**src/rtl/cpu_io_bridge.sv**
```systemverilog
// cpu_io_bridge
//   Bridges the CPU's raw, asynchronous VDP port strobes into single-cycle
//   access requests on clk_w. Each strobe is synchronized and deglitched.
//   An FSM then issues exactly one req per filtered strobe assertion. For
//   reads, it also latches the VDP read data for the CPU data-bus driver.
// Ports
//   clk_w, reset_n_w    : clock, async active-low reset
//   csr_n, csw_n        : raw read / write strobes (async)
//   port_sel, cd_in     : raw port select and CPU write data
//   req, wrt, adr, dbo  : VDP access request, direction, port, write data
//   dbi                 : VDP read data
//   rd_data, rd_valid   : latched read data and its valid flag
//   err                 : one-cycle pulse when both strobes assert together
module cpu_io_bridge #(
  parameter int SYNC_STAGES = 2,
  parameter int FILTER_LEN  = 3,
  parameter int READ_LAT    = 2
) (
  input  logic       clk_w,
  input  logic       reset_n_w,
  input  logic       csr_n,
  input  logic       csw_n,
  input  logic [1:0] port_sel,
  input  logic [7:0] cd_in,
  output logic       req,
  output logic       wrt,
  output logic [1:0] adr,
  output logic [7:0] dbo,
  input  logic [7:0] dbi,
  output logic [7:0] rd_data,
  output logic       rd_valid,
  output logic       err
);

  localparam int FCW = (FILTER_LEN < 2) ? 1 : $clog2(FILTER_LEN + 1);
  localparam int LCW = (READ_LAT < 2) ? 1 : $clog2(READ_LAT + 1);

  typedef enum logic [2:0] {IDLE, ISSUE, RD_WAIT, HOLD, ERROR} state_t;

  // Strobe lanes: [0] = read, [1] = write
  logic [1:0] w_raw_n;
  logic [1:0] w_filt_n;
  assign w_raw_n = {csw_n, csr_n};

  for (genvar g = 0; g < 2; g++) begin : g_strb
    logic [SYNC_STAGES-1:0] r_sync;
    logic [FCW-1:0]         r_cnt;
    logic                   r_filt;

    always_ff @(posedge clk_w or negedge reset_n_w) begin
      if (!reset_n_w) begin
        r_sync <= '1;
        r_cnt  <= '0;
        r_filt <= 1'b1;
      end else begin
        r_sync[0] <= w_raw_n[g];
        for (int i = 1; i < SYNC_STAGES; i++) r_sync[i] <= r_sync[i-1];
        // Count consecutive samples disagreeing with the filtered level.
        // Any agreeing sample restarts the run, so short pulses are dropped.
        if (r_sync[SYNC_STAGES-1] != r_filt) begin
          if (r_cnt == FCW'(FILTER_LEN - 1)) begin
            r_filt <= r_sync[SYNC_STAGES-1];
            r_cnt  <= '0;
          end else begin
            r_cnt <= r_cnt + FCW'(1);
          end
        end else begin
          r_cnt <= '0;
        end
      end
    end

    assign w_filt_n[g] = r_filt;
  end

  logic w_rf_n, w_wf_n;
  assign w_rf_n = w_filt_n[0];
  assign w_wf_n = w_filt_n[1];

  state_t         r_state;
  logic [LCW-1:0] r_lat;
  logic           r_req, r_wrt, r_err, r_rd_valid;
  logic [1:0]     r_adr;
  logic [7:0]     r_dbo, r_rd_data;

  always_ff @(posedge clk_w or negedge reset_n_w) begin
    if (!reset_n_w) begin
      r_state    <= IDLE;
      r_lat      <= '0;
      r_req      <= 1'b0;
      r_wrt      <= 1'b0;
      r_err      <= 1'b0;
      r_rd_valid <= 1'b0;
      r_adr      <= 2'd0;
      r_dbo      <= 8'h00;
      r_rd_data  <= 8'h00;
    end else begin
      r_req <= 1'b0;
      r_err <= 1'b0;
      case (r_state)
        IDLE: begin
          if (!w_rf_n && w_wf_n) begin
            r_state <= ISSUE;
            r_req   <= 1'b1;
            r_wrt   <= 1'b0;
            r_adr   <= port_sel;
          end else if (w_rf_n && !w_wf_n) begin
            r_state <= ISSUE;
            r_req   <= 1'b1;
            r_wrt   <= 1'b1;
            r_adr   <= port_sel;
            r_dbo   <= cd_in;
          end else if (!w_rf_n && !w_wf_n) begin
            r_state <= ERROR;
            r_err   <= 1'b1;
          end
        end
        ISSUE: begin
          // wrt only qualifies req, so it drops with it; it still tells us
          // the direction of the access this cycle.
          r_wrt <= 1'b0;
          if (r_wrt) begin
            r_state <= HOLD;
          end else if (READ_LAT <= 1) begin
            r_rd_data  <= dbi;
            r_rd_valid <= 1'b1;
            r_state    <= HOLD;
          end else begin
            r_lat   <= LCW'(1);  // the ISSUE cycle is the first latency cycle
            r_state <= RD_WAIT;
          end
        end
        RD_WAIT: begin
          // Runs to completion even if the strobe has already ended.
          if (r_lat >= LCW'(READ_LAT - 1)) begin
            r_rd_data  <= dbi;
            r_rd_valid <= 1'b1;
            r_state    <= HOLD;
          end else begin
            r_lat <= r_lat + LCW'(1);
          end
        end
        HOLD: begin
          if (w_rf_n && w_wf_n) begin
            r_rd_valid <= 1'b0;
            r_state    <= IDLE;
          end
        end
        ERROR: begin
          if (w_rf_n && w_wf_n) r_state <= IDLE;
        end
        default: r_state <= IDLE;
      endcase
    end
  end

  assign req      = r_req;
  assign wrt      = r_wrt;
  assign err      = r_err;
  assign adr      = r_adr;
  assign dbo      = r_dbo;
  assign rd_data  = r_rd_data;
  assign rd_valid = r_rd_valid;

endmodule

```
**config.mk**
```make
export PLATFORM = asap7
export DESIGN_NAME = cpu_io_bridge
export DESIGN_NICKNAME = d
export VERILOG_FILES = /design/src/rtl/cpu_io_bridge.sv
export SDC_FILE = /design/constraint.sdc
export NUM_CORES = 1
export LEC_CHECK = 0
export BUFFER_PORTS_ARGS = -buffer_cell BUFx2_ASAP7_75t_R
export CORE_MARGIN = 1.5
export CORE_UTILIZATION = 60
export CORNER = BC
export CTS_BUF_LIST = BUFx8_ASAP7_75t_R
export CTS_CLUSTER_DIAMETER = 25
export DETAILED_ROUTE_END_ITERATION = 10
export PLACE_DENSITY = 0.95
export SYNTH_ARGS = -nofsm -noshare
export SYNTH_HDL_FRONTEND = slang
export SYNTH_SLANG_ARGS = --single-unit
```
**constraint.sdc**
```tcl
# times in ps, capacitances in fF
create_clock -name clk_w -period 250 [get_ports clk_w]
set_clock_uncertainty 20 [all_clocks]
set_input_delay 50 -clock clk_w [delete_from_list [all_inputs] [get_ports clk_w]]
set_output_delay 50 -clock clk_w [all_outputs]
set_load 2 [all_outputs]
```
==> results.ini <==
[floorplanning]
die_area_um2=87.4
io_pins=44
rows=23
fp.dieH_um=9.35
die_w_um=9.35
coreArea_um2=39.2
initial_core_util=0.616

[sta]
hold_viol=0
setup_tns_ps=0
setup_viol=0
tightest_slew_ps=103
rsz0062_at_grt=false
fmax_mhz=4970
drv_slew=0
whs_ps=5.22
slew_headroom=0.677
fin_ws_ps=48.7
post-route-period-util=0.805
finalCriticalPeriod_ps=201

[finish]
areaGrowthSynthToFinish_pct=26.2
multi_input_area_um2=7.39
finalNetCount=262
fillerInstances=189
final_core_util=0.777
layout.cells.non_filler=286
drive_gt1_frac=0.321
register_area_um2=14.0
n_antenna_cell=0
finalInstanceArea_um2=30.5

[route]
dr.pass1.iters=3
routedWlPerCell_um=1.45
postRouteAntennaNets=0
first_iter_violations=64
vias=1582
route.detailed.drc=0
routed_wl_um=415
vias_per_cell=5.53

[placement]
hpwl_um=329
port_buffers=43
placed_cell_area_um2=29.3
place.gp.congestion=0.504
dp.cells=277
dp_slack_ps=50.0

[synthesis]
synth_fa_ha_area_frac=0
synth_comb_area_leader=simple AND/OR/NAND/NOR gates
yosys_warnings=1
seq_area_frac_synth=0.580
synth-simple-area-share=0.158
syn_area_per_cell_um2=0.153
synth_cell_types=25
synthCells=158
yosys_register_bits=37
syn_area_um2=24.2
synth_xor_area_frac=0.0205
synth-compound-area-share=0.127

[clock_network]
clk_latency_ps=35
cts_tree=built
clockBufferDepth=2
cts_sinks=37
htreeDepth=2
numCtsBuffers=5
post-cts-setup-buffers=0
path_clk_slew_ps=11
cts-root-buf=BUFx8

[power_and_ir_drop]
peakVddDrop_uv=10600
total_power_mw=1.02
p_leak_nw=13.4
cellPowerDensity_nw_per_um2=33600

[worst_setup_path]
endpoint_kind=flip-flop
cp-start-kind=flip-flop
crit_fanout=17
path_class=flip-flop to flip-flop
cp_data_required_time_ps=253
worstPathArrival_ps=204

[grt]
grt_max_degree=27
grt_first_pass_wirelength_um=692
grt_pass1_vias=1551
grt_remaining_overflow=0
grt_usage=0.0616

[min_path]
hold_path.class=input port to flip-flop

[status]
outcome=completed

[run]
maxCapViolCount=0

Yosys cell counts, drive strengths merged:
library cell,instances,area share
AND5,2,0.0097
NAND2,7,0.025
AOI21,1,0.0048
AO21,20,0.074
DFFASRHQN,37,0.58
INV,34,0.062
OA211,3,0.014
OR3,2,0.0078
AND4,3,0.013
OAI21,1,0.0048
NOR2,12,0.043
OA21,7,0.030
OR4,1,0.0042
TIEHI,1,0.0018
AND2,7,0.025
XOR2,3,0.021
AND3,8,0.029
BUF,9,0.051
repair_timing:
| item | in CTS | in global routing |
|---|---|---|
| resized for setup | 0 | 0 |
| hold buffers | 2 | 0 |
| endpoints found under the hold margin | 2 | 0 |
sequential cells by signal, summed over array words and instances (netlist names):
signal	cells
rd_data	8
rd_valid	1
g_strb.r_sync	4
wrt	1
adr	2
err	1
dbo	8
g_strb.r_cnt	4
r_lat	2
req	1
g_strb.r_filt	2
r_state	3
final cells by class:
cell class	count	share of cell area
tie cells	37	0.0531
repair buffers	48	0.116
inverters	34	0.0488
multi-input cells	77	0.242
clock buffers	6	0.0344
well taps	46	0.0440
clock inverters	1	0.00143
flip-flops and latches	37	0.460
worst max-delay path, cell delays in order (launching register included):
cell and delay, ps:
DFFASRHQNx1 67, AND4x1 72, OA21x2 28
worst paths after layout:
kind | end | slack (ps) | startpoint | cells after the start
worst max-delay path | rd_data[0]$_DFFE_PN0P_ | 49 | r_state[0]$_DFFE_PN0P_ | 2
worst min-delay path | g_strb[1].r_sync[0]$_DFF_PN1_ | 5 | csw_n | 2
worst max register to register | rd_data[0]$_DFFE_PN0P_ | 49 | r_state[0]$_DFFE_PN0P_ | 2
worst min register to register | g_strb[1].r_sync[1]$_DFF_PN1_ | 12 | g_strb[1].r_sync[0]$_DFF_PN1_ | 1
max in group asynchronous | err$_DFF_PN0_ | 144 | reset_n_w | 2
min in group asynchronous | rd_data[3]$_DFFE_PN0P_ | 6 | reset_n_w | 1
kinds of logic after synthesis:
logic type,count (synthesis)
buffers and inverters,43
and+or+nand+nor,42
DFF,37
AOI/OAI and AO/OA,32
xor gates and xnor gates,3
other,1
metal layers:
layer,vias to the layer above,wire (µm),global-route usage
M3,88,207,0.123
M6,0,0,0
M5,0,36,0.0348
M4,38,32,0.0284
M1,613,-,-
M2,843,138,0.118
M7,-,0,0
placed cells by master, fill, tap and decap left out:
| master | synthesis | layout |
|---|---|---|
| OA21x2 | 7 | 7 |
| AO21x1 | 18 | 18 |
| AOI21x1 | 1 | 1 |
| OAI21x1 | 1 | 1 |
| OR3x2 | 1 | 1 |
| OR3x1 | 1 | 1 |
| BUFx8 | 2 | 6 |
| BUFx3 | 2 | 3 |
| TIEHIx1 | 1 | 37 |
| AND2x2 | 7 | 7 |
| NAND2x1 | 7 | 7 |
| AND5x1 | 2 | 2 |
| OA211x2 | 3 | 3 |
| OR4x1 | 1 | 1 |
| BUFx2 | 0 | 45 |
| DFFASRHQNx1 | 37 | 37 |
| AO21x2 | 2 | 2 |
| INVx1 | 34 | 35 |
| AND4x2 | 1 | 1 |
| AND4x1 | 2 | 2 |
| XOR2x1 | 1 | 1 |
| AND3x1 | 8 | 8 |
| XOR2x2 | 2 | 2 |
| NOR2x1 | 12 | 12 |
where the power goes:
| part | internal (mW) | switching (mW) | total [mW] |
|---|---|---|---|
| sequential | 0.330 | 0.0790 | 0.409 |
| combinational | 0.228 | 0.207 | 0.435 |
| clock | 0.109 | 0.0701 | 0.179 |
| total | 0.668 | 0.356 | 1.02 |
(Power assumes the default switching activity.)
